The PDK used here is ASAP7 with modified .lib files: the timing, capacitance and power values were changed, while the .lef, .gds and wire RC files are unchanged. All results below are for the modified .lib, and differ from what the original PDK gives.

`src/rtl/prio_irq_encoder.sv`:
```
// N-line active-low interrupt priority encoder: pending latch, mask, valid/ack grant, cascade ei_n/gs_n/eo_n.
// Grant 2 edges after a request; held until ack. Define PRIO_IRQ_ROUND_ROBIN_EN for rotating priority.
module prio_irq_encoder #(
  parameter int N    = 8,
  parameter int W    = 3,
  parameter int EDGE = 1
) (
  input  logic         clk,
  input  logic         rst_n,
  input  logic [N-1:0] req_n,
  input  logic         ei_n,
  input  logic [N-1:0] mask,
  input  logic         ack,
  output logic         irq_valid,
  output logic [W-1:0] irq_id,
  output logic         gs_n,
  output logic         eo_n,
  output logic [N-1:0] pending
);

  typedef enum logic {IDLE, PRESENT} state_t;

  state_t       state_q, state_d;
  logic [N-1:0] req_q;
  logic [N-1:0] pending_q, pending_d;
  logic [N-1:0] set_v, clr_v, elig;
  logic [W-1:0] irq_id_q, irq_id_d, sel;
  logic         irq_valid_q, irq_valid_d;
  logic         gs_n_q, gs_n_d, eo_n_q, eo_n_d;
  logic         grant_ack;

  assign grant_ack = (state_q == PRESENT) && ack;

  always_comb begin
    set_v = (EDGE != 0) ? (req_q & ~req_n) : ~req_n;
    clr_v = '0;
    for (int i = 0; i < N; i++) begin
      if (grant_ack && (irq_id_q == W'(i))) clr_v[i] = 1'b1;
    end
    // A new capture on the acknowledged line survives the clear
    pending_d = set_v | (pending_q & ~clr_v);
    elig      = ei_n ? '0 : (pending_q & ~mask);
    gs_n_d    = ~(|elig);
    eo_n_d    = ei_n | (|elig);
  end

`ifdef PRIO_IRQ_ROUND_ROBIN_EN
  logic [W-1:0] ptr_q, ptr_d;

  // Walk from the far end of the wrap order so the pointer position wins last
  always_comb begin
    int idx;
    sel = '0;
    idx = 0;
    for (int o = N - 1; o >= 0; o--) begin
      idx = int'(ptr_q) - o;
      if (idx < 0) idx = idx + N;
      if (elig[idx]) sel = W'(idx);
    end
  end

  always_comb begin
    ptr_d = ptr_q;
    if (grant_ack) ptr_d = (irq_id_q == '0) ? W'(N - 1) : (irq_id_q - W'(1));
  end

  always_ff @(posedge clk or negedge rst_n) begin
    if (!rst_n) ptr_q <= W'(N - 1);
    else        ptr_q <= ptr_d;
  end
`else
  always_comb begin
    sel = '0;
    for (int i = 0; i < N; i++) begin
      if (elig[i]) sel = W'(i);
    end
  end
`endif

  always_comb begin
    state_d     = state_q;
    irq_valid_d = irq_valid_q;
    irq_id_d    = irq_id_q;
    case (state_q)
      IDLE: begin
        if (|elig) begin
          irq_valid_d = 1'b1;
          irq_id_d    = sel;
          state_d     = PRESENT;
        end
      end
      PRESENT: begin
        if (ack) begin
          irq_valid_d = 1'b0;
          state_d     = IDLE;
        end
      end
      default: state_d = IDLE;
    endcase
  end

  always_ff @(posedge clk or negedge rst_n) begin
    if (!rst_n) begin
      state_q     <= IDLE;
      req_q       <= '1;
      pending_q   <= '0;
      irq_valid_q <= 1'b0;
      irq_id_q    <= '0;
      gs_n_q      <= 1'b1;
      eo_n_q      <= 1'b1;
    end else begin
      state_q     <= state_d;
      req_q       <= req_n;
      pending_q   <= pending_d;
      irq_valid_q <= irq_valid_d;
      irq_id_q    <= irq_id_d;
      gs_n_q      <= gs_n_d;
      eo_n_q      <= eo_n_d;
    end
  end

  assign irq_valid = irq_valid_q;
  assign irq_id    = irq_id_q;
  assign gs_n      = gs_n_q;
  assign eo_n      = eo_n_q;
  assign pending   = pending_q;

endmodule

```
`config.mk`:
```
export PLATFORM = asap7
export DESIGN_NAME = prio_irq_encoder
export DESIGN_NICKNAME = d
export VERILOG_FILES = /design/src/rtl/prio_irq_encoder.sv
export SDC_FILE = /design/constraint.sdc
export NUM_CORES = 1
export LEC_CHECK = 0
export BC_NLDM_LIB_FILES = /design/modified/asap7sc7p5t_AO_RVT_FF_nldm_211120.lib /design/modified/asap7sc7p5t_INVBUF_RVT_FF_nldm_220122.lib /design/modified/asap7sc7p5t_OA_RVT_FF_nldm_211120.lib /design/modified/asap7sc7p5t_SIMPLE_RVT_FF_nldm_211120.lib /design/modified/asap7sc7p5t_SEQ_RVT_FF_nldm_220123.lib
export BUFFER_PORTS_ARGS = -buffer_cell BUFx2_ASAP7_75t_R
export CORE_AREA = 1.5 1.5 7.3 7.5
export CORNER = BC
export CTS_BUF_LIST = BUFx4_ASAP7_75t_R
export DETAILED_ROUTE_END_ITERATION = 10
export DIE_AREA = 0 0 8.8 9
export PLACE_DENSITY_LB_ADDON = 0.25
export SLEW_MARGIN = 20
export SYNTH_ARGS = -nofsm -noshare
export SYNTH_HDL_FRONTEND = slang
export SYNTH_SLANG_ARGS = --single-unit
```
`constraint.sdc`:
```
# times in ps, capacitances in fF
create_clock -name clk -period 146 [get_ports clk]
set_input_delay 7.3 -clock clk [delete_from_list [all_inputs] [get_ports clk]]
set_output_delay 7.3 -clock clk [all_outputs]
set_load 2 [all_outputs]
```
`asap7_excerpts/config.mk`:
```
# Some lines of asap7/config.mk
# The design's config.mk overrides what is set with ?=.
export DONT_USE_CELLS          = *x1p*_ASAP7* *xp*_ASAP7*
export DONT_USE_CELLS          += SDF* ICG*
export IO_PLACER_H             ?= M4
export IO_PLACER_V             ?= M5
export MIN_ROUTING_LAYER       ?= M2
export MIN_CLK_ROUTING_LAYER   ?= M4
export MAX_ROUTING_LAYER       ?= M7
```
`asap7_excerpts/tech.lef`:
```
# Some lines of asap7/lef/asap7_tech_1x_201209.lef
LAYER M1
  TYPE ROUTING ;
  DIRECTION VERTICAL ;
  PITCH 0.036 ;
  WIDTH 0.018 ;
END M1
LAYER M2
  TYPE ROUTING ;
  DIRECTION HORIZONTAL ;
  WIDTH 0.018 ;
  PITCH 0.045 0.036 ;
END M2
LAYER M3
  TYPE ROUTING ;
  DIRECTION VERTICAL ;
  PITCH 0.036 ;
  WIDTH 0.018 ;
END M3
LAYER M4
  TYPE ROUTING ;
  DIRECTION HORIZONTAL ;
  PITCH 0.048 ;
  WIDTH 0.024 ;
END M4
LAYER M5
  TYPE ROUTING ;
  DIRECTION VERTICAL ;
  PITCH 0.048 ;
  WIDTH 0.024 ;
END M5
LAYER M6
  TYPE ROUTING ;
  DIRECTION HORIZONTAL ;
  PITCH 0.064 ;
  WIDTH 0.032 ;
END M6
LAYER M7
  TYPE ROUTING ;
  DIRECTION VERTICAL ;
  PITCH 0.064 ;
  WIDTH 0.032 ;
  TYPE ROUTING ;
  DIRECTION VERTICAL ;
END M7
# Some lines of asap7/lef/asap7sc7p5t_28_R_1x_220121a.lef
SITE asap7sc7p5t
  CLASS CORE ;
  SIZE 0.054 BY 0.270 ;
END asap7sc7p5t
```
`asap7_excerpts/setRC.tcl`:
```
# Some lines of asap7/setRC.tcl
# Resistance in kohm and capacitance in fF, per um of wire. Final timing uses extracted values instead.
set_layer_rc -layer M2 -resistance 4.62311E-02 -capacitance 1.84542E-01
set_layer_rc -layer M3 -resistance 3.63251E-02 -capacitance 1.53955E-01
set_layer_rc -layer M4 -resistance 2.03083E-02 -capacitance 1.89434E-01
set_layer_rc -layer M5 -resistance 1.93005E-02 -capacitance 1.71593E-01
set_layer_rc -layer M6 -resistance 1.18619E-02 -capacitance 1.76146E-01
set_layer_rc -layer M7 -resistance 1.25311E-02 -capacitance 1.47030E-01
set_wire_rc -signal -resistance 3.23151E-02 -capacitance 1.73323E-01
set_wire_rc -clock -resistance 5.13971E-02 -capacitance 1.44549E-01
```
`asap7_excerpts/modified/cells.lib`:
```
/* Modified .lib (not the original ASAP7 values) */
/* Excerpt of the modified library that the flow read. Cells: for some kinds of gate, the type with
   the most total area after synthesis of the first run. It also covers part of the worst setup path
   after synthesis of the first run. Some of that path's arcs have their delay table, with only the
   index points near the path's slews and loads. Where several tables fit an arc's edges, the
   slowest sets its delay; tables that set no delay on this path are left out. Further tables are
   examples, with their first few index points only. All files have the units and conditions of the
   first. Everything else is left out. */
/* /design/modified/asap7sc7p5t_AO_RVT_FF_nldm_211120.lib (modified) */
library (asap7sc7p5t_AO_RVT_FF_nldm_211120) {
  delay_model : table_lookup;
  capacitive_load_unit (1,ff);
  leakage_power_unit : "1pW";
  time_unit : "1ps";
  voltage_unit : "1V";
  input_threshold_pct_fall : 50;
  input_threshold_pct_rise : 50;
  nom_voltage : 0.77;
  output_threshold_pct_fall : 50;
  output_threshold_pct_rise : 50;
  slew_lower_threshold_pct_fall : 10;
  slew_lower_threshold_pct_rise : 10;
  slew_upper_threshold_pct_fall : 90;
  slew_upper_threshold_pct_rise : 90;
  lu_table_template (delay_template_7x7_x1) {
    variable_1 : input_net_transition;
    variable_2 : total_output_net_capacitance;
  }
  cell (AO21x1_ASAP7_75t_R) {
    area : 0.08748;
    leakage_power () {
      value : 62.3315;
    }
    pin (Y) {
      direction : output;
      function : "(A1 * A2) + (B)";
      max_capacitance : 46.08;
      timing () {
        related_pin : "A1";
        timing_sense : positive_unate;
        timing_type : combinational;
        cell_rise (delay_template_7x7_x1) {
          index_1 ("5, 10, 20");
          index_2 ("0.72, 1.44, 2.88");
          values ( \
            "7.87552, 9.32838, 11.9307", \
            "8.43629, 9.89152, 12.4904", \
            "9.36474, 10.8466, 13.4731" \
          );
        }
      }
    }
    pin (A1) {
      direction : input;
      capacitance : 0.508407;
      rise_capacitance : 0.508407;
      fall_capacitance : 0.50151;
    }
    pin (A2) {
      direction : input;
      capacitance : 0.520022;
      rise_capacitance : 0.520022;
      fall_capacitance : 0.519881;
    }
    pin (B) {
      direction : input;
      capacitance : 0.52026;
      rise_capacitance : 0.513991;
      fall_capacitance : 0.52026;
    }
  }
}
/* /design/modified/asap7sc7p5t_INVBUF_RVT_FF_nldm_220122.lib (modified) */
library (asap7sc7p5t_INVBUF_RVT_FF_nldm_211120) {
  lu_table_template (delay_template_7x7_x1) {
    variable_1 : input_net_transition;
    variable_2 : total_output_net_capacitance;
  }
  power_lut_template (power_template_7x7_x1) {
    variable_1 : input_transition_time;
    variable_2 : total_output_net_capacitance;
  }
  cell (INVx1_ASAP7_75t_R) {
    area : 0.04374;
    leakage_power () {
      value : 32.29;
    }
    pin (Y) {
      direction : output;
      function : "!A";
      max_capacitance : 46.08;
      timing () {
        related_pin : "A";
        timing_sense : negative_unate;
        timing_type : combinational;
        cell_rise (delay_template_7x7_x1) {
          index_1 ("5, 10, 20");
          index_2 ("0.72, 1.44, 2.88");
          values ( \
            "5.50842, 7.60293, 11.7043", \
            "7.07598, 9.38648, 13.4694", \
            "9.29438, 12.3634, 17.1995" \
          );
        }
      }
      internal_power () {
        related_pin : "A";
        rise_power (power_template_7x7_x1) {
          index_1 ("5, 10, 20");
          index_2 ("0.72, 1.44, 2.88");
          values ( \
            "0.104596, 0.107725, 0.110291", \
            "0.100708, 0.102591, 0.104497", \
            "0.102066, 0.102802, 0.103416" \
          );
        }
      }
    }
    pin (A) {
      direction : input;
      capacitance : 0.765762;
      rise_capacitance : 0.765719;
      fall_capacitance : 0.765762;
    }
  }
}
/* /design/modified/asap7sc7p5t_OA_RVT_FF_nldm_211120.lib (modified) */
library (asap7sc7p5t_OA_RVT_FF_nldm_211120) {
  lu_table_template (delay_template_7x7_x1) {
    variable_1 : input_net_transition;
    variable_2 : total_output_net_capacitance;
  }
  power_lut_template (power_template_7x7_x1) {
    variable_1 : input_transition_time;
    variable_2 : total_output_net_capacitance;
  }
  cell (OA21x2_ASAP7_75t_R) {
    area : 0.10206;
    pin (Y) {
      direction : output;
      function : "(A1 * B) + (A2 * B)";
      max_capacitance : 92.16;
      timing () {
        related_pin : "A1";
        timing_sense : positive_unate;
        timing_type : combinational;
        cell_rise (delay_template_7x7_x1) {
          index_1 ("5, 10, 20, 40");
          index_2 ("1.44, 2.88");
          values ( \
            "10.8883, 12.65", \
            "11.9057, 13.6678", \
            "13.8563, 15.6003", \
            "16.7153, 18.5029" \
          );
        }
      }
    }
    pin (A1) {
      direction : input;
      capacitance : 0.581256;
      rise_capacitance : 0.573513;
      fall_capacitance : 0.581256;
    }
    pin (A2) {
      direction : input;
      capacitance : 0.609581;
      rise_capacitance : 0.609581;
      fall_capacitance : 0.609516;
    }
    pin (B) {
      direction : input;
      capacitance : 0.598142;
      rise_capacitance : 0.598142;
      fall_capacitance : 0.591497;
    }
  }
  cell (OAI22x1_ASAP7_75t_R) {
    area : 0.1458;
    leakage_power () {
      value : 67.2437;
    }
    pin (Y) {
      direction : output;
      function : "(!A1 * !A2) + (!B1 * !B2)";
      max_capacitance : 46.08;
      timing () {
        related_pin : "B2";
        timing_sense : negative_unate;
        timing_type : combinational;
        when : "(A1 * !A2 * !B1)";
        cell_fall (delay_template_7x7_x1) {
          index_1 ("20, 40");
          index_2 ("1.44, 2.88");
          values ( \
            "7.68715, 9.94621", \
            "9.21033, 11.865" \
          );
        }
      }
      internal_power () {
        related_pin : "B2";
        when : "(!A1 * A2 * !B1)";
        rise_power (power_template_7x7_x1) {
          index_1 ("5, 10");
          index_2 ("0.72, 1.44, 2.88");
          values ( \
            "0.458724, 0.459941, 0.462864", \
            "0.450863, 0.451239, 0.456373" \
          );
        }
      }
    }
    pin (A1) {
      direction : input;
      capacitance : 1.12578;
      rise_capacitance : 1.11041;
      fall_capacitance : 1.12578;
    }
    pin (A2) {
      direction : input;
      capacitance : 1.25508;
      rise_capacitance : 1.25508;
      fall_capacitance : 1.25418;
    }
    pin (B1) {
      direction : input;
      capacitance : 1.03813;
      rise_capacitance : 1.03683;
      fall_capacitance : 1.03813;
    }
    pin (B2) {
      direction : input;
      capacitance : 1.1743;
      rise_capacitance : 1.1743;
      fall_capacitance : 1.15884;
    }
  }
}
/* /design/modified/asap7sc7p5t_SIMPLE_RVT_FF_nldm_211120.lib (modified) */
library (asap7sc7p5t_SIMPLE_RVT_FF_nldm_250407) {
  lu_table_template (delay_template_7x7) {
    variable_1 : input_net_transition;
    variable_2 : total_output_net_capacitance;
  }
  cell (AND3x1_ASAP7_75t_R) {
    area : 0.08748;
    cell_leakage_power : 47.0721;
    leakage_power () {
      value : 47.0721;
    }
    pin (Y) {
      direction : output;
      function : "(A * B * C)";
      max_capacitance : 46.08;
      timing () {
        related_pin : "A";
        timing_sense : positive_unate;
        timing_type : combinational;
        cell_rise (delay_template_7x7) {
          index_1 ("5, 10, 20");
          index_2 ("0.72, 1.44");
          values ( \
            "14.5913, 16.9628", \
            "15.7546, 18.1128", \
            "18.0604, 20.431" \
          );
        }
      }
    }
    pin (A) {
      direction : input;
      capacitance : 0.496525;
      rise_capacitance : 0.495841;
      fall_capacitance : 0.496525;
    }
    pin (B) {
      direction : input;
      capacitance : 0.46546;
      rise_capacitance : 0.46546;
      fall_capacitance : 0.45697;
    }
    pin (C) {
      direction : input;
      capacitance : 0.490517;
      rise_capacitance : 0.490517;
      fall_capacitance : 0.481443;
    }
  }
  cell (NAND2x2_ASAP7_75t_R) {
    area : 0.1458;
    cell_leakage_power : 125.6;
    leakage_power () {
      value : 125.6;
    }
    pin (Y) {
      direction : output;
      function : "(!A) + (!B)";
      max_capacitance : 92.16;
      timing () {
        related_pin : "A";
        timing_sense : negative_unate;
        timing_type : combinational;
        cell_rise (delay_template_7x7) {
          index_1 ("20, 40");
          index_2 ("1.44, 2.88, 5.76");
          values ( \
            "9.65791, 11.5774, 14.8259", \
            "12.9381, 15.4067, 19.6428" \
          );
        }
      }
    }
    pin (A) {
      direction : input;
      capacitance : 2.01513;
      rise_capacitance : 2.01513;
      fall_capacitance : 1.95474;
    }
    pin (B) {
      direction : input;
      capacitance : 2.13289;
      rise_capacitance : 2.12923;
      fall_capacitance : 2.13289;
    }
  }
  cell (NOR2x1_ASAP7_75t_R) {
    area : 0.08748;
    cell_leakage_power : 24.7714;
    leakage_power () {
      value : 24.7714;
    }
    pin (Y) {
      direction : output;
      function : "(!A * !B)";
      max_capacitance : 46.08;
      timing () {
        related_pin : "A";
        timing_sense : negative_unate;
        timing_type : combinational;
        cell_rise (delay_template_7x7) {
          index_1 ("5, 10");
          index_2 ("0.72, 1.44, 2.88");
          values ( \
            "5.14832, 6.5817, 9.3852", \
            "6.07307, 7.5522, 10.3697" \
          );
        }
      }
    }
    pin (A) {
      direction : input;
      capacitance : 0.969602;
      rise_capacitance : 0.936948;
      fall_capacitance : 0.969602;
    }
    pin (B) {
      direction : input;
      capacitance : 0.982729;
      rise_capacitance : 0.982729;
      fall_capacitance : 0.980985;
    }
  }
  cell (OR2x2_ASAP7_75t_R) {
    area : 0.08748;
    cell_leakage_power : 67.2834;
    leakage_power () {
      value : 67.2834;
    }
    pin (Y) {
      direction : output;
      function : "(A) + (B)";
      max_capacitance : 92.16;
    }
    pin (A) {
      direction : input;
      capacitance : 0.602825;
      rise_capacitance : 0.589587;
      fall_capacitance : 0.602825;
    }
    pin (B) {
      direction : input;
      capacitance : 0.600644;
      rise_capacitance : 0.600644;
      fall_capacitance : 0.600045;
    }
  }
  cell (OR4x2_ASAP7_75t_R) {
    area : 0.11664;
    pin (Y) {
      direction : output;
      function : "(A) + (B) + (C) + (D)";
      max_capacitance : 92.16;
      timing () {
        related_pin : "B";
        timing_sense : positive_unate;
        timing_type : combinational;
        cell_fall (delay_template_7x7) {
          index_1 ("5, 10, 20, 40");
          index_2 ("2.88, 5.76, 11.52");
          values ( \
            "36.4658, 42.2397, 51.6594", \
            "37.5132, 43.2842, 52.7338", \
            "39.8349, 45.6042, 55.0584", \
            "44.7256, 50.4802, 59.9726" \
          );
        }
      }
    }
    pin (A) {
      direction : input;
      capacitance : 0.689801;
      rise_capacitance : 0.689801;
      fall_capacitance : 0.688595;
    }
    pin (B) {
      direction : input;
      capacitance : 0.644669;
      rise_capacitance : 0.632387;
      fall_capacitance : 0.644669;
    }
    pin (C) {
      direction : input;
      capacitance : 0.642267;
      rise_capacitance : 0.629461;
      fall_capacitance : 0.642267;
    }
    pin (D) {
      direction : input;
      capacitance : 0.661201;
      rise_capacitance : 0.646814;
      fall_capacitance : 0.661201;
    }
  }
  cell (TIEHIx1_ASAP7_75t_R) {
    area : 0.04374;
    cell_leakage_power : 0.743768;
    leakage_power () {
      value : 0.743768;
    }
    pin (H) {
      direction : output;
      function : "1";
    }
  }
}
/* /design/modified/asap7sc7p5t_SEQ_RVT_FF_nldm_220123.lib (modified) */
library (asap7sc7p5t_SEQ_RVT_FF_nldm_220123) {
  lu_table_template (delay_template_7x7) {
    variable_1 : input_net_transition;
    variable_2 : total_output_net_capacitance;
  }
  power_lut_template (passive_power_template_7x1) {
    variable_1 : input_transition_time;
  }
  cell (DFFASRHQNx1_ASAP7_75t_R) {
    area : 0.37908;
    leakage_power () {
      value : 150.63;
    }
    pin (QN) {
      direction : output;
      function : "IQN";
      max_capacitance : 46.08;
      timing () {
        related_pin : "CLK";
        timing_sense : non_unate;
        timing_type : rising_edge;
        cell_rise (delay_template_7x7) {
          index_1 ("5, 10, 20");
          index_2 ("2.88, 5.76");
          values ( \
            "32.8768, 39.7482", \
            "33.9617, 40.8317", \
            "35.8842, 42.7563" \
          );
        }
      }
    }
    pin (CLK) {
      direction : input;
      capacitance : 0.387427;
      rise_capacitance : 0.387427;
      fall_capacitance : 0.387278;
      internal_power () {
        when : "(!D * !RESETN * !SETN * !QN)";
        rise_power (passive_power_template_7x1) {
          index_1 ("5, 10, 20");
          values ( \
            "0.18063, 0.178016, 0.175485" \
          );
        }
      }
    }
    pin (D) {
      direction : input;
      capacitance : 0.48004;
      rise_capacitance : 0.48004;
      fall_capacitance : 0.477793;
    }
    pin (RESETN) {
      direction : input;
      capacitance : 0.61824;
      rise_capacitance : 0.61824;
      fall_capacitance : 0.616233;
    }
    pin (SETN) {
      direction : input;
      capacitance : 0.896634;
      rise_capacitance : 0.894825;
      fall_capacitance : 0.896634;
    }
    ff (IQN,IQNN) {
      clear : "!SETN";
      clocked_on : "CLK";
      next_state : "!D";
      preset : "!RESETN";
    }
  }
}
```
# results with the modified .lib
# The excerpt's cells in the synthesized netlist of the first run
# synth_cells_by_type
cell,n,total_area_um2
DFFASRHQNx1,23,8.719
OAI22x1,10,1.458
INVx1,19,0.831
AND3x1,8,0.700
AO21x1,5,0.437
OA21x2,4,0.408
OR2x2,3,0.262
NOR2x1,2,0.175
NAND2x2,1,0.146
OR4x2,1,0.117
TIEHIx1,1,0.044
other types (8),10,1.210
total,87,14.507

# Worst setup path after synthesis of the first run, arc by arc
# No wires, ideal clock.
# synth_path_start
path_type,flip-flop to flip-flop
launch_clock_arrival_ps,0.0
# synth_arcs
cell,pins,edges,input_slew_ps,load_cap_fF,cell_delay_ps,t_out_ps
DFFASRHQNx1,CLK->QN,rise->rise,0.0,3.71,33.8,33.8
OAI22x1,B2->Y,rise->fall,22.9,1.77,8.4,42.2
OR4x2,B->Y,fall->fall,11.3,4.60,41.3,83.5
NAND2x2,A->Y,fall->rise,22.4,3.98,13.3,96.8
OA21x2,A1->Y,rise->rise,15.8,0.48,11.9,108.7
# synth_capture
arrival_ps,108.7
required_time_ps,135.7
slack_ps,27.1

# results with the modified .lib
==> metrics, run 1 <==
largest net degree at the start of global routing 15; sw power 177 µW; final hold viol count 0; first-pass GRT wire length 537 µm; 1st-pass router iterations 3; synthesized area per cell 0.167 µm²; most frequent cell after synthesis DFFASRHQNx1; die width ~8.8 µm; DRT iter0 DRCs 5; Final setup viols 0; VDD IR max around 11000 µV; slowest stage delay, CP about 43 ps; vias per inst approximately 5.3; grt total ovfl 0; part of the power in combinational logic 0.379; mean routed wirelength per cell between 1 and 1.5 µm; clock slew at reported path FFs between 10 and 15 ps; Ys Warns 1; post-route setup TNS 0 ps; crit path capture type flip-flop; Rows 21; Slowest-stage cell, CP OR4x2; die area about 80 µm²; final RePlAce weighted congestion a little under 0.5; CTS Buf Count 3; worst-skew pair later-pin latency 32 ps; Seq pwr share 0.402; hpwl dp 251 µm; Compound-Gate Fraction of Synth Area 0.230; ANT nets after route 0; worst rel slew slack 0.891; CTS tree built; clock network fraction of total power 0.219; clock root buffer BUFx4; crit-path max FO 5; combinational family with the most area after synthesis compound AO/OA/AOI/OAI gates; top post-synthesis cells by area DFFASRHQNx1, OAI22x1, INVx1; P_int 234 µW; crit path from pending[2]; vias in the first global route 1217; outcome completed; Initial Util 0.443; layout cell share with drive strength beyond 1 0.470; DRC Markers 0; n_diodes 0; Hold WC Path Type primary input to flip-flop; Pwr Density 18600 mW/mm²; simple-gate portion of the synthesized area 0.109; Synth Flop Type DFFASRHQNx1; Yosys reg bits 23; post-synthesis cell area around 15 µm²; Max clock buf depth 2; Resize count post-CTS 0; post-synthesis adder-cell area fraction 0; min cycle time layout approximately 130 ps; worst slack, placed between 20 and 25 ps; WL final roughly 330 µm; RSZ-0062 raised after global routing no; Worst Path Arrival about 150 ps; Max Slew Vio Count 0; sw frac 0.430; final setup margin about 20 ps; core box area about 33 µm²; ys async rst share 1.00; top cells by count, synth DFFASRHQNx1, INVx1, OAI22x1; DIE HEIGHT around 9 µm; via count between 1000 and 1500; H-Tree Depth 1; Setup Crit Path Kind flip-flop to flip-flop; Reg2Reg Setup Slack ~20 ps; max cap viols 0; post-layout net count approximately 200; min-delay src ack; Fmax achieved between 7 and 8 GHz; CP delay by family, top simple AND/OR/NAND/NOR gates; Tot GR Track Use 0.0533; Layout Area Growth over Synthesis 51.9%; CP required 168 ps; xor/xnor share of the synthesized area 0; Worst Tran Pin Value roughly 35 ps; Buf/Inv on CP 0; Final Cycle Share 0.863; LEAKAGE between 0.007 and 0.008 µW; cell taking the most area after synthesis DFFASRHQNx1; IO Count 34; Synth top area share 0.601; TritonCTS sink count 23; register area share after synthesis 0.601; Crit Reg-Reg Startpoint pending[2]; Final Skew roughly 1.6 ps; Syn Inst Count 87; Startpoint Class flip-flop; crit path cell chain OAI22x1 -> OR4x2 -> NAND2x2 -> OA21x2; I/O Buffers 33; synth unique cells 19
[worst paths after layout]
path	to	cells past startpoint
hold reg to reg	pending[5]	1
setup / recovery	irq_id[1]	4
hold / removal	irq_valid	4
max in group asynchronous	req_q[1]	5
min in group asynchronous	req_q[0]	4
setup reg to reg	irq_id[1]	4
[power groups by stage]
| stage | Sequential (µW) | Clock (µW) | Combinational [µW] |
|---|---|---|---|
| floorplan | 165 | 0 | 93.0 |
| global placement | 167 | 0 | 141 |
| detailed placement | 168 | 0 | 142 |
| CTS | 165 | 92.3 | 157 |
| global route | 167 | 97.5 | 166 |
| finish | 165 | 89.9 | 156 |
[routing by layer]
layer  up-vias  global-route usage  wire length [µm]
M4          21              0.0186                32
M1         459                   -                 -
M7           -                   0                 0
M5           0              0.0274                25
M6           0                   0                 0
M3          75               0.104               150
M2         636               0.112               117
[cells in the final DEF, fill, tap and decap left out]
master | synthesis | layout
NAND2x1 | 1 | 1
AO32x1 | 1 | 1
OA21x2 | 4 | 4
BUFx4 | 0 | 3
AND3x1 | 8 | 8
NAND2x2 | 1 | 1
OR4x2 | 1 | 1
OAI22x1 | 10 | 10
NOR2x1 | 2 | 2
INVx2 | 0 | 1
OAI21x1 | 3 | 3
OR2x2 | 3 | 3
AO21x1 | 5 | 5
OA22x2 | 1 | 1
INVx1 | 19 | 19
AND2x2 | 1 | 1
AOI22x1 | 1 | 1
TIEHIx1 | 1 | 23
DFFASRHQNx1 | 23 | 23
BUFx2 | 0 | 67
AO222x2 | 1 | 1
BUFx3 | 0 | 1
AO21x2 | 1 | 1
[layout make-up]
class,count,area (µm²)
flip-flops and latches,23,8.72
tie cells,23,1.01
clock buffers,3,0.306
inverters,19,0.831
clock inverters,1,0.0583
multi-input cells,44,4.91
repair buffers,68,4.97
fillers,180,10.7
well taps,42,1.22
[stage by stage]
| step | instance area, µm² | utilization | std cells | total power (µW) | hold slack (ps) |
|---|---|---|---|---|---|
| 2_1_floorplan | 15.5 | - | 109 | 258 | -11.0 |
| 3_3_place_gp | 19.2 | 0.586 | 185 | 308 | 10.3 |
| 3_5_place_dp | 19.2 | 0.586 | 185 | 309 | 10.4 |
| 4_1_cts | 22.0 | 0.672 | 223 | 414 | 0.690 |
| 5_1_grt | 22.0 | 0.672 | 223 | 431 | 1.09 |
| 6_report | 22.0 | 0.672 | 223 | 411 | 1.07 |
[kinds of logic after synthesis]
group / Yosys count
AO/OA/AOI/OAI: 27
other: 1
buffers and inverters: 19
flip-flops: 23
AND/OR/NAND/NOR: 17
[registers in the layout (all words and copies together) (netlist names)]
name       flops
irq_id         3
pending        8
gs_n           1
irq_valid      1
state_q        1
eo_n           1
req_q          8
[worst reg2reg max path, delay by kind of cell (launching register included)]
| family | cells | stage delay, ps |
|---|---|---|
| compound gates | 2 | 22 |
| flops | 1 | 37 |
| simple gates | 2 | 58 |
[repair_timing]
item | in CTS | in global routing
hold buffers | 34 | 0
hold endpoints to repair | 44 | 0
setup buffers | 0 | 0
(Power assumes the default switching activity.)
==> run 2, diff against run 1 <==
--- a/config.mk
+++ b/config.mk
@@ -7,11 +7,12 @@
 export LEC_CHECK = 0
 export BC_NLDM_LIB_FILES = /design/modified/asap7sc7p5t_AO_RVT_FF_nldm_211120.lib /design/modified/asap7sc7p5t_INVBUF_RVT_FF_nldm_220122.lib /design/modified/asap7sc7p5t_OA_RVT_FF_nldm_211120.lib /design/modified/asap7sc7p5t_SIMPLE_RVT_FF_nldm_211120.lib /design/modified/asap7sc7p5t_SEQ_RVT_FF_nldm_220123.lib
 export BUFFER_PORTS_ARGS = -buffer_cell BUFx2_ASAP7_75t_R
-export CORE_AREA = 1.5 1.5 7.3 7.5
+export CORE_AREA = 1.5 1.5 6.9 7.1
 export CORNER = BC
 export CTS_BUF_LIST = BUFx4_ASAP7_75t_R
+export CTS_CLUSTER_DIAMETER = 50
 export DETAILED_ROUTE_END_ITERATION = 10
-export DIE_AREA = 0 0 8.8 9
+export DIE_AREA = 0 0 8.4 8.6
 export PLACE_DENSITY_LB_ADDON = 0.25
 export SLEW_MARGIN = 20
 export SYNTH_ARGS = -nofsm -noshare
# results with the modified .lib
==> run 2 against run 1 <==
Core utilization grew 8.5 points. Non-clock buffer count is 2 lower. Count of clock-buffer cells in the layout grew 1. Sequential power hardly changed. First-iteration DRC count is the same. Cell count down 1.8%. Die area is 8.8% lower. Largest power group unchanged.
==> metrics, run 2 (synthesis gave the netlist of run 1 again) <==
outcome completed; 1st-pass router iterations 2 (-1); # Post-CTS Setup Buffers 0 (unchanged); first-pass GRT wire length 519 µm (-3.4%); Rows 20 (-4.8%); WL final 325 µm (unchanged); clock root buffer BUFx4; die area 72.2 µm² (-8.8%); hold-critical path depth 4 (unchanged); M2 wire length 97 µm (-17%); DRC Markers 0 (unchanged); final RePlAce weighted congestion 0.506 (+4.6%); Tot GR Track Use 0.0558 (+0.00252); layout cell share with drive strength beyond 1 0.464 (-0.00593); TritonCTS sink count 23 (unchanged); crit path cell chain OAI22x1 -> OR4x2 -> NAND2x2 -> OA21x2; post-route setup TNS 0 ps (unchanged); CTS Buf Count 3 (unchanged); # hold bufs at CTS 33 (-2.9%); Slowest-stage cell, CP OR4x2; Max Slew Vio Count 0 (unchanged); commonest non-fill, non-tap cells in the layout BUFx2, DFFASRHQNx1, TIEHIx1; Post-DP Area 19.0 µm² (-0.76%); max cap viols 0 (unchanged); IO Count 34 (unchanged); Reg2Reg Depth 4 (unchanged); n_diodes 0 (unchanged); clock slew at reported path FFs 13 ps (about the same); M4 wire len 29 µm (-9.4%); Layout Area Growth over Synthesis 50.7%; commonest non-fill, non-tap cell in the layout BUFx2; Layout Cell Area excl Fill 21.9 µm² (-0.79%); Hold WC Path Type primary input to flip-flop; ANT nets after route 0 (unchanged); Initial Util 0.503 (+0.0597); worst-skew pair later-pin latency 32 ps (about the same); final setup margin 19.8 ps (-0.268 ps); sw power 176 µW (-0.24%); hpwl dp 239 µm (-5.0%); largest net degree at the start of global routing 14 (-1); sw frac 0.423 (-0.00709); core box area 28.9 µm² (-12%); vias per inst 5.51 (+3.1%); worst slack, placed 22.0 ps (+0.146 ps); Max clock buf depth 2 (unchanged); final hold viol count 0 (unchanged); via count 1206 (+1.3%); CTS tree built; P_int 240 µW (+2.7%); Final Cycle Share 0.865 (+0.00183); slowest stage delay, CP 40 ps (-3 ps); min cycle time layout 126 ps (+0.268 ps); crit path capture type flip-flop; part of the power in combinational logic 0.366 (-0.013); Startpoint Class flip-flop; Seq pwr share 0.402 (about the same); Resize count post-CTS 0 (unchanged); Fmax achieved 7.92 GHz (-0.21%); RSZ-0062 raised after global routing no; Worst Tran Pin Value 32.7 ps (-2.06 ps); Setup Crit Path Kind flip-flop to flip-flop; clock network fraction of total power 0.232 (+0.013); vias in the first global route 1196 (-1.7%); I/O Buffers 33 (unchanged); LEAKAGE 0.00776 µW (-1.1%); Final Skew 1.63 ps (+0.00212 ps); crit-path max FO 5 (unchanged); CP required 168 ps (about the same); M3 routed WL 175 µm (+17%); Final setup viols 0 (unchanged); Worst Path Arrival 148 ps (about the same); die width 8.40 µm (-4.5%); DIE HEIGHT 8.60 µm (-4.4%); worst rel slew slack 0.898 (+0.00644); mean routed wirelength per cell 1.48 µm (+1.8%); grt total ovfl 0 (unchanged); Pwr Density 19100 mW/mm² (+2.2%); post-layout net count 200 (-0.99%); H-Tree Depth 1 (unchanged); DRT iter0 DRCs 5 (unchanged); VDD IR max 12400 µV (+14%); Power Total 416 µW (+1.4%)
==> run 2: cell types whose count changed in the layout (fill, tap and decap cells not counted) <==
cell   before  now
BUFx4       3    4
BUFx2      67   66
INVx2       1    0
BUFx3       1    0
==> run 2: final timing paths <==
path / start / end / slack, ps
max: pending[5] / irq_id[1] / 20
min: mask[6] / irq_id[1] / 0.3
min in group asynchronous: rst_n / req_q[5] / 8
max reg2reg: pending[5] / irq_id[1] / 20
max in group asynchronous: rst_n / pending[3] / 103
min reg2reg: req_q[0] / pending[0] / 23
==> run 2: power by group through the flow <==
stage	registers [µW]	logic, µW	clock network [µW]
2_1_floorplan	165	93.0	0
3_3_place_gp	169	137	0
3_5_place_dp	170	138	0
4_1_cts	167	152	97.3
5_1_grt	169	161	102
6_report	167	152	96.6
==> run 2: area by class of cell <==
cell class	instances	area, µm²
timing repair buffer	66	4.81
clock buffer	4	0.408
sequential	23	8.72
inverter	19	0.831
multi-input combinational	44	4.91
tie	23	1.01
fill	152	7.01
tap	40	1.17
==> run 2: critical path, delay by kind of cell (launching register included) <==
kind / cells / cell delay, ps
simple gates: 2 / 54
compound gates: 2 / 22
flops: 1 / 39
==> run 2: layer usage <==
layer,global-route usage,vias up,part of all wire
M7,0,-,0
M6,0,0,0
M5,0.0290,0,0.068
M4,0.0210,27,0.089
M3,0.122,79,0.54
M2,0.0985,645,0.30
M1,-,455,-
==> run 2: per-stage QoR <==
stage          hold slack (ps)  cells  utilization
2_1_floorplan            -11.0    109            -
3_3_place_gp              10.4    182        0.660
3_5_place_dp              10.4    182        0.660
4_1_cts                 0.0662    219        0.757
5_1_grt                  0.515    219        0.757
6_report                 0.312    219        0.757
==> run 3, diff against run 2 <==
--- a/config.mk
+++ b/config.mk
@@ -13,6 +13,7 @@
 export CTS_CLUSTER_DIAMETER = 50
 export DETAILED_ROUTE_END_ITERATION = 10
 export DIE_AREA = 0 0 8.4 8.6
+export HOLD_SLACK_MARGIN = 10.0
 export PLACE_DENSITY_LB_ADDON = 0.25
 export SLEW_MARGIN = 20
 export SYNTH_ARGS = -nofsm -noshare
# results with the modified .lib
==> run 3 against run 2 <==
Global-route usage up 0.57 points. Worst hold slack better by 11 ps. Sequential cell count unchanged. Critical path depth up 1. Via count up 6.1%. Combinational power up 9%. Die area unchanged. Critical path type unchanged. Critical endpoint unchanged. Largest power group unchanged.
==> metrics, run 3 (synthesis gave the netlist of run 1 again) <==
CP required 168 ps (about the same); n_diodes 0 (unchanged); Hold WC Path Type primary input to flip-flop; max cap viols 0 (unchanged); min-delay src ack; Crit Reg-Reg Startpoint pending[5]; crit-path max FO 5 (unchanged); Fillers 151 (-0.66%); Startpoint Class flip-flop; Worst Hold Path EP state_q; RR Endpoint irq_id[1]; final hold viol count 0 (unchanged); # Post-CTS Setup Buffers 0 (unchanged); Max Slew Vio Count 0 (unchanged); Setup Crit Path Kind flip-flop to flip-flop; clock slew at reported path FFs 13 ps (about the same); Reg2Reg Setup Slack 11 ps (-9 ps); Worst Path Arrival 158 ps (+9 ps); worst rel slew slack 0.815 (-0.0824); Post-DP Area 19.0 µm² (unchanged); grt total ovfl 0 (unchanged); clock root buffer BUFx4; min cycle time layout 135 ps (+9.17 ps); ANT nets after route 0 (unchanged); Initial Util 0.503 (unchanged); die width 8.40 µm (unchanged); Tot GR Track Use 0.0615 (+0.00571); CTS Buf Count 3 (unchanged); Max clock buf depth 2 (unchanged); die area 72.2 µm² (unchanged); crit path capture type flip-flop; first-pass GRT wire length 572 µm (+10%); Final Cycle Share 0.927 (+0.0628); Fmax achieved 7.39 GHz (-6.8%); DRC Markers 0 (unchanged); outcome completed; final RePlAce weighted congestion 0.506 (unchanged); RSZ-0062 raised after global routing no; core box area 28.9 µm² (unchanged); hpwl dp 239 µm (unchanged); 1st-pass router iterations 2 (unchanged); post-layout net count 218 (+9.0%); CTS tree built; worst-skew pair later-pin latency 32 ps (about the same); vias in the first global route 1298 (+8.5%); layout cell share with drive strength beyond 1 0.513 (+0.0490); largest net degree at the start of global routing 24 (+10); via count 1279 (+6.1%); DRT iter0 DRCs 15 (+10); I/O Buffers 33 (unchanged); Final Skew 1.41 ps (-0.219 ps); Layout Cell Area excl Fill 23.2 µm² (+6.0%); Reg2Reg Depth 5 (+1); IO Count 34 (unchanged); commonest non-fill, non-tap cells in the layout BUFx2, DFFASRHQNx1, TIEHIx1; WL final 349 µm (+7.4%); hold-critical path depth 5 (+1); H-Tree Depth 1 (unchanged); Layout Area Growth over Synthesis 59.7%; LEAKAGE 0.00834 µW (+7.5%); VDD IR max 12000 µV (-2.7%); post-route setup TNS 0 ps (unchanged); Pwr Density 18600 mW/mm² (-2.5%); Rows 20 (unchanged); TritonCTS sink count 23 (unchanged); mean routed wirelength per cell 1.47 µm (-0.77%); commonest non-fill, non-tap cell in the layout BUFx2; vias per inst 5.40 (-2.0%); Final setup viols 0 (unchanged); crit path from pending[5]; Worst Tran Pin Value 59.1 ps (+26.4 ps); DIE HEIGHT 8.60 µm (unchanged)
run 3: cell count changes in the layout (fill, tap and decap cells not counted):
cell   previous run  this run
BUFx2            66        84
run 3: cell type report:
class / instances / area [µm²] / area share
Multi-Input combinational cell: 44 / 4.91 / 0.212
Sequential cell: 23 / 8.72 / 0.376
Clock buffer: 4 / 0.408 / 0.0176
Tie cell: 23 / 1.01 / 0.0434
Inverter: 19 / 0.831 / 0.0359
Timing Repair Buffer: 84 / 6.12 / 0.264
Tap cell: 40 / 1.17 / 0.0503
run 3: through the flow:
step | worst slack (ps) | utilization | std cells | hold WS (ps) | total power, µW
2_1_floorplan | 27.1 | - | 109 | -11.0 | 258
3_3_place_gp | 24.4 | 0.660 | 182 | 10.4 | 306
3_5_place_dp | 22.0 | 0.660 | 182 | 10.4 | 308
4_1_cts | 11.6 | 0.803 | 237 | 10.3 | 428
5_1_grt | 7.25 | 0.803 | 237 | 11.6 | 447
6_report | 10.6 | 0.803 | 237 | 10.9 | 430
run 3: worst max-delay path, cell delays in order, from the launching register on:
cell         delay [ps]
DFFASRHQNx1          39
OAI22x1               9
OR4x2                40
NAND2x2              14
OA21x2               12
BUFx2                10
run 3: where the power goes:
part,switching [µW],internal [µW],total (µW)
Combinational,89.5,75.8,165
Sequential,34.4,133,168
Clock,57.7,39.3,97.0
run 3: worst max path at each step:
stage / slack (ps) / depth (start not counted) / end
after floorplan: 27 / 4 / irq_id[0]
after global placement: 24 / 4 / irq_id[1]
after detailed placement: 22 / 4 / irq_id[1]
after CTS: 12 / 5 / irq_id[1]
after global routing: 7 / 5 / irq_id[1]
final: 11 / 5 / irq_id[1]
run 3: metal layers:
metal  part of all wire  vias to the layer above  wire length, µm  track usage
M3                 0.54                       83              189        0.134
M2                 0.29                      676              101        0.107
M6                    0                        0                0            0
M4                0.092                       29               32       0.0262
M5                0.069                        0               24       0.0318
M7                    0                        -                0            0
M1                    -                      491                -            -
run 3: what timing repair did:
action	4_1_cts	5_1_grt
hold endpoints to repair	46	0
resized for setup	0	0
hold buffers	51	0
